<file path="src/rtl/vga_capture.sv">
// vga_capture: sink side of the 640x480 VGA link. Samples sync and colour from
// the source, verifies 800x525 line/frame timing, then writes every active
// pixel of a verified frame into a frame buffer as {B,G,R}.
module vga_capture #(
  parameter int H_TOTAL     = 800,
  parameter int V_TOTAL     = 525,
  parameter int H_ACT_START = 145,
  parameter int H_ACT_LEN   = 640,
  parameter int V_ACT_START = 32,
  parameter int V_ACT_LEN   = 480
) (
  input  logic        clk,
  input  logic        rst_n,
  input  logic        en,
  input  logic        HS,
  input  logic        VS,
  input  logic [3:0]  R,
  input  logic [3:0]  G,
  input  logic [3:0]  B,
  output logic        wr_en,
  output logic [18:0] wr_addr,
  output logic [11:0] wr_data,
  output logic        locked,
  output logic        frame_done,
  output logic        err
);

  typedef enum logic [1:0] {HUNT, SYNC, LOCK} state_t;

  typedef struct packed {
    logic       hs;
    logic       vs;
    logic [3:0] r;
    logic [3:0] g;
    logic [3:0] b;
  } pins_t;

  // Expected pre-update counter values at the sync edges, and the capture window.
  localparam logic [9:0]  H_LINE_OK  = 10'(H_TOTAL - 2);
  localparam logic [9:0]  V_FRAME_OK = 10'(V_TOTAL - 1);
  localparam logic [9:0]  H_FIRST    = 10'(H_ACT_START);
  localparam logic [9:0]  H_LAST     = 10'(H_ACT_START + H_ACT_LEN - 1);
  localparam logic [9:0]  V_FIRST    = 10'(V_ACT_START);
  localparam logic [9:0]  V_LAST     = 10'(V_ACT_START + V_ACT_LEN - 1);
  localparam logic [18:0] PIX_LAST   = 19'(H_ACT_LEN * V_ACT_LEN - 1);

  pins_t       s1;
  logic        s2_hs;
  logic        s2_vs;
  logic        hs_fall_q;
  logic [9:0]  hcnt;
  logic [9:0]  vcnt;
  logic [18:0] pix;
  logic        armed;
  state_t      state;

  logic hs_fall;
  logic vs_rise;
  logic line_bad;
  logic frame_bad;
  logic fail;
  logic capture;

  // Edge detection on the two-stage sample; sync polarity is fixed.
  assign hs_fall   = s2_hs & ~s1.hs;
  assign vs_rise   = ~s2_vs & s1.vs;
  assign line_bad  = hs_fall & (hcnt != H_LINE_OK);
  assign frame_bad = vs_rise & (vcnt != V_FRAME_OK);
  // A line fault and a frame fault in the same cycle are one timing failure.
  assign fail      = line_bad | frame_bad;
  assign capture   = armed && (state == LOCK) &&
                     (hcnt >= H_FIRST) && (hcnt <= H_LAST) &&
                     (vcnt >= V_FIRST) && (vcnt <= V_LAST);

  // Input stage: same clock as the source, so plain registers, no synchronizers.
  always_ff @(posedge clk or negedge rst_n) begin
    if (!rst_n) begin
      s1        <= '0;
      s2_hs     <= 1'b0;
      s2_vs     <= 1'b0;
      hs_fall_q <= 1'b0;
    end else begin
      // NOTE: non-blocking assignments make s2 take the old s1, giving a true
      // two-stage pipeline regardless of statement order.
      s1        <= '{hs: HS, vs: VS, r: R, g: G, b: B};
      s2_hs     <= s1.hs;
      s2_vs     <= s1.vs;
      hs_fall_q <= hs_fall;
    end
  end

  // Position counters: hcnt restarts the clk after the registered HS fall, vcnt at VS rise.
  always_ff @(posedge clk or negedge rst_n) begin
    if (!rst_n) begin
      hcnt <= '0;
      vcnt <= '0;
    end else begin
      if (hs_fall_q)       hcnt <= '0;
      else if (hcnt != '1) hcnt <= hcnt + 1'b1;

      if (vs_rise)                     vcnt <= '0;
      else if (hs_fall && vcnt != '1)  vcnt <= vcnt + 1'b1;
    end
  end

  // Lock FSM with registered locked/err; capture is armed on the VS rise that
  // leaves the FSM locked, so the frame right after verification is captured.
  always_ff @(posedge clk or negedge rst_n) begin
    if (!rst_n) begin
      state  <= HUNT;
      locked <= 1'b0;
      err    <= 1'b0;
      armed  <= 1'b0;
    end else begin
      err <= 1'b0;
      case (state)
        HUNT: begin
          if (vs_rise) state <= SYNC;
        end
        SYNC: begin
          if (fail) begin
            err   <= 1'b1;
            state <= HUNT;
          end else if (vs_rise) begin
            state  <= LOCK;
            locked <= 1'b1;
            armed  <= en;
          end
        end
        LOCK: begin
          if (fail) begin
            err    <= 1'b1;
            state  <= HUNT;
            locked <= 1'b0;
            armed  <= 1'b0;
          end else if (vs_rise) begin
            armed <= en;
          end
        end
        default: begin
          state  <= HUNT;
          locked <= 1'b0;
          armed  <= 1'b0;
        end
      endcase
    end
  end

  // Write port: one strobe per active cycle carrying that cycle's s1 colour.
  always_ff @(posedge clk or negedge rst_n) begin
    if (!rst_n) begin
      wr_en      <= 1'b0;
      wr_addr    <= '0;
      wr_data    <= '0;
      pix        <= '0;
      frame_done <= 1'b0;
    end else begin
      wr_en      <= capture & ~fail;
      frame_done <= wr_en && (wr_addr == PIX_LAST);
      if (capture) begin
        wr_addr <= pix;
        wr_data <= {s1.b, s1.g, s1.r};
      end
      if (vs_rise)      pix <= '0;
      else if (capture) pix <= pix + 1'b1;
    end
  end

endmodule
</file>
<file path="config.mk">
export PLATFORM = ihp-sg13g2
export DESIGN_NAME = vga_capture
export DESIGN_NICKNAME = d
export VERILOG_FILES = /design/src/rtl/vga_capture.sv
export SDC_FILE = /design/constraint.sdc
export NUM_CORES = 1
export LEC_CHECK = 0
export BUFFER_PORTS_ARGS = -buffer_cell sg13g2_buf_2
export CAP_MARGIN = 0
export CELL_PAD_IN_SITES_DETAIL_PLACEMENT = 0
export CELL_PAD_IN_SITES_GLOBAL_PLACEMENT = 2
export CORE_MARGIN = 22
export CORE_UTILIZATION = 34
export CTS_BUF_LIST = sg13g2_buf_8
export CTS_CLUSTER_SIZE = 5
export DETAILED_ROUTE_END_ITERATION = 10
export GPL_TIMING_DRIVEN = 0
export PLACE_DENSITY_LB_ADDON = 0.1
export SETUP_SLACK_MARGIN = 0.2
export SLEW_MARGIN = 10
export SYNTH_ARGS = -nofsm -noshare
export SYNTH_HDL_FRONTEND = slang
export SYNTH_SLANG_ARGS = --single-unit
</file>
<file path="constraint.sdc">
create_clock -name clk -period 2.8 [get_ports clk]
set_input_delay 0.42 -clock clk [delete_from_list [all_inputs] [get_ports clk]]
set_output_delay 0.42 -clock clk [all_outputs]
set_load 0.1 [all_outputs]
</file>
==> metrics.md, run 1 <==
| Metric | Value |
|---|---|
| Vias in the first global route | 3217 |
| PostCTS Resize Cnt | 0 |
| Post-CTS Setup Bufs | 0 |
| Setup Skew | 0.0109 ns |
| Die width | 194 um |
| Total track usage | 0.0532 |
| Via count | 2965 |
| Final nets | 487 |
| # fillers | 1370 |
| Outcome | complete, but fails checks |
| Top-area cell type share of the netlist area | 0.605 |
| LEAKAGE | 873 nW |
| Root Buffer | buf_8 |
| Num ports | 52 |
| Routability cong. | 0.478 |
| Seq cells post-synth | 94 |
| Net Count, Synth | 389 |
| Worst setup EP type | flip-flop |
| Iteration-0 DRC Markers | 111 |
| Setup_tns | 0 ns |
| Max Buffers Root-to-Sink | 2 |
| Post-synthesis sequential area ratio | 0.605 |
| Period utilization | 0.660 |
| Htree depth | 4 |
| Top cell type by total area after synthesis | dfrbpq_1 |
| Row cnt | 39 |
| Post-synth cell types | 34 |
| Hold WC Path Type | flip-flop to flip-flop |
| CP arrival | 1.96 ns |
| Req. time, crit path | 2.91 ns |
| Max-fanout violation count | 1 |
| I/O Buffers | 51 |
| Synth area leaders | dfrbpq_1, mux2_1, nor2_1 |
| Num CTS Buffers | 17 |
| DIE HEIGHT | 194 um |
| Global-route wire length before repair | 22.0 mm |
| Most common cell in the netlist | dfrbpq_1 |
| Mapped Cells | 372 |
| Vias per cell | 6.31 |
| Worst-path fanout max | 8 |
| DRC Markers | 0 |
| Drt wl/cell | 30.0 um |
| Setup Viol. Count Final | 0 |
| Worst Setup Start Kind | flip-flop |
| Placement Cell Area | 0.00827 mm^2 |
| DR pass1 iterations | 4 |
| Multi-input gate area | 0.00276 mm^2 |
| Fin. max-slew vios | 0 |
| Final Hold Violating Endpoints | 0 |
| Mapped Area | 0.00761 mm^2 |
| Starting Density | 0.346 |
| Die ar. | 0.0375 mm^2 |
| Max-cap violations | 0 |
| Unrepaired setup endpoints after global routing | false |
| Top cells by count, synth | dfrbpq_1, mux2_1, nor2_1, nand2_1 |
| Max Clock Freq | 541 MHz |
| Initial antenna violation count | 0 |
| Slew @ Worst Pin | 0.539 ns |
| Commonest register cell after synthesis | dfrbpq_1 |
| N_taps | 0 |
| Peak supply drop | 2.29 mV |
| Routed wl Metal4 | 24 um |
| Synth-to-layout area growth | 14.2% |
| Wl on Metal2 | 7.63 mm |
| # diodes | 0 |
| GRT overflow | 0 |
| CTS tree | built |
| CORE AREA | 0.0220 mm^2 |
| CP Class | flip-flop to flip-flop |
| Failing checks | fanout limit |
| Seq. cell area | 0.00460 mm^2 |
| Metal3 WL | 6.47 mm |
| Min Clock Period, post-route | 1.85 ns |
| Cell area after layout | 0.00869 mm^2 |
| Total routed wirelength | 14.1 mm |
| Pin count of the biggest net entering global routing | 17 |
| Syn avg cell area | 20.5 um^2 |
| Hold buffers post-CTS | 0 |
| DP HPWL | 10.8 mm |
| R2r setup slk | 0.95 ns |
| Rel. slew slack | 0.785 |
| Clock Latency Late Sink | 0.23 ns |
| Clock sink total | 94 |
| Layout cell share with drive strength beyond 1 | 0.179 |
| ANT nets after route | 0 |
| Synth Warn # | 1 |
| PD cells | 317 mW/mm^2 |
| Reg clk slew, reported paths | 0.03 ns |
-- sequential cells by signal (all words and copies together) (netlist names) --
name	count
s2_vs	1
wr_en	1
s1	14
locked	1
s2_hs	1
frame_done	1
vcnt	10
hs_fall_q	1
wr_data	12
err	1
pix	19
wr_addr	19
armed	1
state	2
hcnt	10
-- routing by layer --
layer	GRT usage	vias to the layer above	part of all wire
Metal5	0	-	0
Metal4	0	0	0.0017
Metal3	0.0866	6	0.46
Metal2	0.131	1379	0.54
Metal1	-	1580	-
-- cell usage in the layout, fill, tap and decap left out, types with 18 or more instances in the layout --
master,count
o21ai_1,19
dfrbpq_1,94
buf_8,20
buf_1,34
buf_2,55
nand3_1,18
nand2_1,23
nor2_1,33
nand4_1,19
mux2_1,33
-- final cells by class --
| class | count | share of cell area |
|---|---|---|
| clock inverter | 2 | 0.00125 |
| sequential | 94 | 0.530 |
| timing repair buffer | 79 | 0.0767 |
| inverter | 14 | 0.00877 |
| buffer | 14 | 0.0190 |
| multi-input combinational | 250 | 0.318 |
| clock buffer | 17 | 0.0462 |
-- power breakdown --
part,switching [W],internal (W),total [W]
sequential,0.0000254,0.00186,0.00188
clock,0.000325,0.000444,0.000770
combinational,0.0000602,0.0000441,0.000104
-- path summary, 6_finish.rpt --
| path | end | cells after the start | startpoint |
|---|---|---|---|
| setup / recovery | wr_data[11] | 6 | state[1] |
| hold / removal | s2_hs | 0 | s1[13] |
| setup reg to reg | wr_data[11] | 6 | state[1] |
| hold reg to reg | s2_hs | 0 | s1[13] |
| max in group asynchronous | pix[13] | 5 | rst_n |
| min in group asynchronous | wr_addr[3] | 2 | rst_n |
-- critical path: stages (launching register included) --
cell and delay (ns):
dfrbpq_1 0.25, nor2b_2 0.15, nand3b_1 0.18, nor4_2 0.50, buf_8 0.20, buf_1 0.23, mux2_1 0.22
-- cells by family after synthesis --
| family | after synthesis | synth area share |
|---|---|---|
| AND/OR/NAND/NOR | 168 | 0.213 |
| flip-flops | 94 | 0.605 |
| AO/OA/AOI/OAI | 35 | 0.0441 |
| multiplexers | 33 | 0.0787 |
| buffers and inverters | 28 | 0.0317 |
| XOR/XNOR | 14 | 0.0267 |
-- per-stage QoR --
stage	utilization	hold WS (ns)	std cells	power, W	setup slack [ns]
floorplan	-	0.191	372	0.00195	1.54
global placement	0.367	0.196	423	0.00200	0.862
detailed placement	0.376	0.201	451	0.00201	0.894
CTS	0.395	0.219	470	0.00278	0.899
global route	0.395	0.229	470	0.00284	0.777
finish	0.395	0.216	470	0.00276	0.953
Note: power is estimated with default switching activity, not from simulation.
==> run 2, diff against run 1 <==
==> constraint.sdc (replaced) <==
create_clock -name clk -period 1.8 [get_ports clk]
set_input_delay 0.27 -clock clk [delete_from_list [all_inputs] [get_ports clk]]
set_output_delay 0.27 -clock clk [all_outputs]
set_load 0.1 [all_outputs]
==> run 2 against run 1 <==
Compared with the run above: the flow still finishes with violations (fanout limit); combinational power rose by 56%; largest power group unchanged; critical path depth rose by 2; utilization rose by 0.28 points; clock-buffer cell count did not move.
==> metrics.md, run 2 (synthesis gave the netlist of run 1 again) <==
| Metric | Value |
|---|---|
| Rel. slew slack | 0.892 |
| Layout cell share with drive strength beyond 1 | 0.201 |
| Multi-input gate area | 0.00277 mm^2 |
| CP Class | flip-flop to flip-flop |
| Vias in the first global route | 3229 |
| Initial antenna violation count | 0 |
| Routability cong. | 0.478 |
| Setup Skew | 0.0109 ns |
| PD cells | 491 mW/mm^2 |
| Reg clk slew, reported paths | 0.03 ns |
| Drt wl/cell | 29.9 um |
| Req. time, crit path | 1.91 ns |
| Max-fanout violation count | 1 |
| Period utilization | 0.812 |
| Htree depth | 4 |
| Util after Layout | 0.397 |
| Crit path top cell by count | buf_1 |
| Worst-path fanout max | 8 |
| Pwr Total | 0.00429 W |
| Starting Density | 0.346 |
| GRT overflow | 0 |
| Unrepaired setup endpoints after global routing | false |
| Min Clock Period, post-route | 1.46 ns |
| # fillers | 1368 |
| Most frequent cells in the layout | dfrbpq_1, buf_2, nor2_1, mux2_1, buf_1 |
| Max-cap violations | 0 |
| Clock sink total | 94 |
| Clock Latency Late Sink | 0.23 ns |
| Root Buffer | buf_8 |
| Seq. cell area | 0.00461 mm^2 |
| Total routed wirelength | 14.2 mm |
| Outcome | complete, but fails checks |
| Max Clock Freq | 684 MHz |
| Worst setup EP type | flip-flop |
| Vias per cell | 6.31 |
| Row cnt | 39 |
| CP max-delay cell | dfrbpq_2 |
| DP HPWL | 10.8 mm |
| DIE HEIGHT | 194 um |
| Failing checks | fanout limit |
| Hold WC Path Type | input pin to flip-flop |
| DRC Markers | 0 |
| Commonest non-fill, non-tap cell in the layout | dfrbpq_1 |
| Final Hold Violating Endpoints | 0 |
| Die width | 194 um |
| I/O Buffers | 51 |
| Worst Setup Start Kind | flip-flop |
| Setup Viol. Count Final | 0 |
| CTS tree | built |
| Peak supply drop | 3.55 mV |
| # diodes | 0 |
| Biggest regs | pix (19), wr_addr (19), s1 (14) |
| Final nets | 490 |
| Via count | 2985 |
| ANT nets after route | 0 |
| Synth-to-layout area growth | 15.0% |
| DR pass1 iterations | 4 |
| Total track usage | 0.0532 |
| CORE AREA | 0.0220 mm^2 |
| Slew @ Worst Pin | 0.270 ns |
| Num CTS Buffers | 17 |
| Largest stage delay on the critical path | 0.22 ns |
| N_taps | 0 |
| Pin count of the biggest net entering global routing | 17 |
| Iteration-0 DRC Markers | 109 |
| Hold buffers post-CTS | 0 |
| CP arrival | 1.57 ns |
| Max Buffers Root-to-Sink | 2 |
| Fin. max-slew vios | 0 |
| Die ar. | 0.0375 mm^2 |
| Num ports | 52 |
| Crit path cell chain | nor2b_2, nand3b_1, buf_1, nor4_2, buf_2, buf_8, buf_1, mux2_1 |
| Global-route wire length before repair | 22.0 mm |
| LEAKAGE | 870 nW |
==> run 2: report_power, final <==
part | internal [W] | total, W | switching (W)
logic | 0.0000687 | 0.000162 | 0.0000935
clock network | 0.000691 | 0.00120 | 0.000508
registers | 0.00289 | 0.00293 | 0.0000387
==> run 2: final timing paths <==
kind                            slack [ns]           to  depth (start not counted)      from
worst max-delay path                  0.34  wr_data[11]                          8  state[1]
worst min-delay path                  0.12       s1[13]                          1        HS
worst max register to register        0.34  wr_data[11]                          8  state[1]
worst min register to register        0.22        s2_hs                          0    s1[13]
max in group asynchronous             0.64      pix[13]                          5     rst_n
min in group asynchronous             0.41      vcnt[9]                          2     rst_n
==> run 2: cell type report <==
cell class / instances / area share
clock inverters: 2 / 0.00124
inverters: 14 / 0.00871
plain buffers: 14 / 0.0191
clock buffers: 17 / 0.0458
repair buffers: 82 / 0.0811
flip-flops and latches: 94 / 0.527
multi-input cells: 250 / 0.317
==> run 2: critical path: cells and delay by family, from the launching register on <==
family	cells	cell delay, ns
DFF	1	0.22
buffers and inverters	4	0.55
muxes	1	0.22
and+or+nand+nor	3	0.36
==> run 2: metal layers <==
| metal | wire [um] | up-vias | global-route usage |
|---|---|---|---|
| Metal1 | - | 1587 | - |
| Metal2 | 7650 | 1394 | 0.131 |
| Metal3 | 6500 | 4 | 0.0867 |
| Metal4 | 5 | 0 | 0 |
| Metal5 | 0 | - | 0 |
==> run 2: stage by stage <==
stage          hold WS (ns)  setup TNS [ns]  cell area (um^2)  instances  setup slack, ns
3_3_place_gp          0.196               0              8070        423           0.0117
6_report              0.122               0              8750        473            0.339
2_1_floorplan         0.191               0              7610        372            0.537
5_1_grt              0.0793               0              8750        473            0.202
3_5_place_dp          0.201           -1.22              8270        451           -0.106
4_1_cts               0.102               0              8710        473            0.213
==> run 2: what timing repair did <==
item / 4_1_cts / 5_1_grt
setup endpoints to repair: 39 / 41
setup buffers: 3 / 0
pin swaps: 1 / 4
resized for setup: 3 / 9
endpoints found under the hold margin: 0 / 0
==> run 3, diff against run 2 <==
==> constraint.sdc (replaced) <==
create_clock -name clk -period 1.4 [get_ports clk]
set_input_delay 0.21 -clock clk [delete_from_list [all_inputs] [get_ports clk]]
set_output_delay 0.21 -clock clk [all_outputs]
set_load 0.1 [all_outputs]
==> run 3 against run 2 <==
Compared with the run above: the flow still finishes with violations (fanout limit); cell area rose by 10%; clock-buffer cell count did not move; clock power rose by 34%; clock skew fell by 0.0053 ns; cell count rose by 9.1%; sequential share of layout area fell by 4.4 points; global-route usage rose by 0.22 points; combinational power rose by 59%; first-iteration DRC count rose by 59%; sequential cell count did not move; routed wire length rose by 4.6%.
==> metrics.md, run 3 (synthesis gave the netlist of run 1 again) <==
| Metric | Value |
|---|---|
| DR pass1 iterations | 4 |
| Buf/Inv on CP | 4 |
| Via count | 3170 |
| Layout cell share with drive strength beyond 1 | 0.281 |
| LEAKAGE | 837 nW |
| Clock sink total | 94 |
| Num ports | 52 |
| Final nets | 520 |
| Biggest regs | pix (19), wr_addr (19), s1 (14) |
| Setup Viol. Count Final | 0 |
| DRC Markers | 0 |
| CTS tree | built |
| Worst r2r dst | pix[18] |
| Total track usage | 0.0554 |
| Clock Latency Late Sink | 0.23 ns |
| Largest stage delay on the critical path | 0.22 ns |
| DIE HEIGHT | 194 um |
| Worst min-delay path startpoint | B[3] |
| ANT nets after route | 0 |
| Vias in the first global route | 3429 |
| Worst setup EP type | flip-flop |
| Outcome | complete, but fails checks |
| CP max-delay cell | or4_1 |
| Max Buffers Root-to-Sink | 2 |
| Max-cap violations | 0 |
| Crit path cell chain | nor2b_2, nand3b_1, buf_4, or4_1, buf_8, buf_16, buf_16, or4_1, o21ai_1 |
| CP arrival | 1.41 ns |
| Setup Skew | 0.00556 ns |
| Most frequent cells in the layout | dfrbpq_1, buf_2, buf_1 |
| CP Class | flip-flop to flip-flop |
| PD cells | 586 mW/mm^2 |
| Cell area after layout | 0.00962 mm^2 |
| CORE AREA | 0.0220 mm^2 |
| Fin. max-slew vios | 0 |
| Num CTS Buffers | 17 |
| Commonest non-fill, non-tap cell in the layout | dfrbpq_1 |
| Placed Cells incl. Taps | 452 |
| DP HPWL | 10.8 mm |
| Htree depth | 4 |
| Period utilization | 0.933 |
| Die width | 194 um |
| Reg clk slew, reported paths | 0.03 ns |
| Initial antenna violation count | 0 |
| Hold buffers post-CTS | 0 |
| Min Clock Period, post-route | 1.31 ns |
| R2R depth | 9 |
| R2R Path Start | state[1] |
| Global-route wire length before repair | 23.1 mm |
| Final Hold Violating Endpoints | 0 |
| Top sig layer | Metal4 |
| Pin count of the biggest net entering global routing | 17 |
| Max-fanout violation count | 1 |
| Routability cong. | 0.479 |
| Pwr Total | 0.00563 W |
| Root Buffer | buf_8 |
| Metal3 WL | 6.81 mm |
| Req. time, crit path | 1.50 ns |
| Setup_tns | 0 ns |
| Worst Hold Depth | 1 |
| Unrepaired setup endpoints after global routing | true |
| Hold WC Path Type | input pin to flip-flop |
| Die ar. | 0.0375 mm^2 |
| Placement Cell Area | 0.00833 mm^2 |
| R2r setup slk | 0.09 ns |
| Synth-to-layout area growth | 26.4% |
| Rel. slew slack | 0.903 |
| I/O Buffers | 51 |
| Worst Setup Start Kind | flip-flop |
| Peak supply drop | 12.5 mV |
| Wl on Metal2 | 7.90 mm |
| Top delay family on crit path | simple AND/OR/NAND/NOR gates |
| Routed wl Metal4 | 103 um |
| Worst-path fanout max | 8 |
| Iteration-0 DRC Markers | 173 |
| Final non-filler cell total | 516 |
| Vias per cell | 6.14 |
| Slew @ Worst Pin | 0.244 ns |
| Drt wl/cell | 28.7 um |
| N_taps | 0 |
| Row cnt | 39 |
| Hold Path End | s1[3] |
| # diodes | 0 |
| GRT overflow | 0 |
| Failing checks | fanout limit |
| Starting Density | 0.346 |
| Max Clock Freq | 765 MHz |
| Total routed wirelength | 14.8 mm |
run 3: worst max path at each step:
stage,cells past startpoint,to,startpoint
after floorplan,5,wr_addr[18],hcnt[1]
after global placement,1,wr_data[8],rst_n
after detailed placement,6,wr_data[6],hcnt[1]
after CTS,8,pix[18],hcnt[3]
after global routing,6,pix[18],pix[4]
final,9,pix[18],state[1]
run 3: area by class of cell:
type                       instances  area [um^2]
fill                            1303        12400
sequential                        94         4640
multi-input combinational        250         2830
timing repair buffer             112         1250
clock buffer                      17          401
buffer                            14          334
clock inverter                    15         81.6
inverter                          14         76.2
run 3: stage by stage:
stage | util | setup slack (ns) | hold WS (ns)
after detailed placement | 0.378 | -0.415 | 0.198
after global placement | 0.369 | -0.321 | 0.196
final | 0.437 | 0.0934 | 0.0606
after floorplan | - | 0.143 | 0.191
after global routing | 0.437 | -0.0193 | 0.0234
after CTS | 0.427 | 0.104 | 0.0433
run 3: timing repair:
item	CTS	global route
pin swaps	22	20
setup buffers	23	9
setup endpoints to repair	78	80
resized for setup	56	24
run 3: where the power goes:
| group | switching (W) | internal (W) |
|---|---|---|
| clock network | 0.000694 | 0.000917 |
| logic | 0.000145 | 0.000113 |
| registers | 0.0000381 | 0.00373 |
run 3: metal layers:
| metal | vias to the layer above | track usage |
|---|---|---|
| Metal2 | 1478 | 0.135 |
| Metal5 | - | 0 |
| Metal3 | 28 | 0.0913 |
| Metal4 | 0 | 0 |
| Metal1 | 1664 | - |
run 3: worst reg2reg max path, delay by kind of cell, from the launching register on:
kind | cells | stage delay [ns]
AOI/OAI and AO/OA | 1 | 0.05
buffers and inverters | 4 | 0.36
and+or+nand+nor | 4 | 0.57
DFF | 1 | 0.19
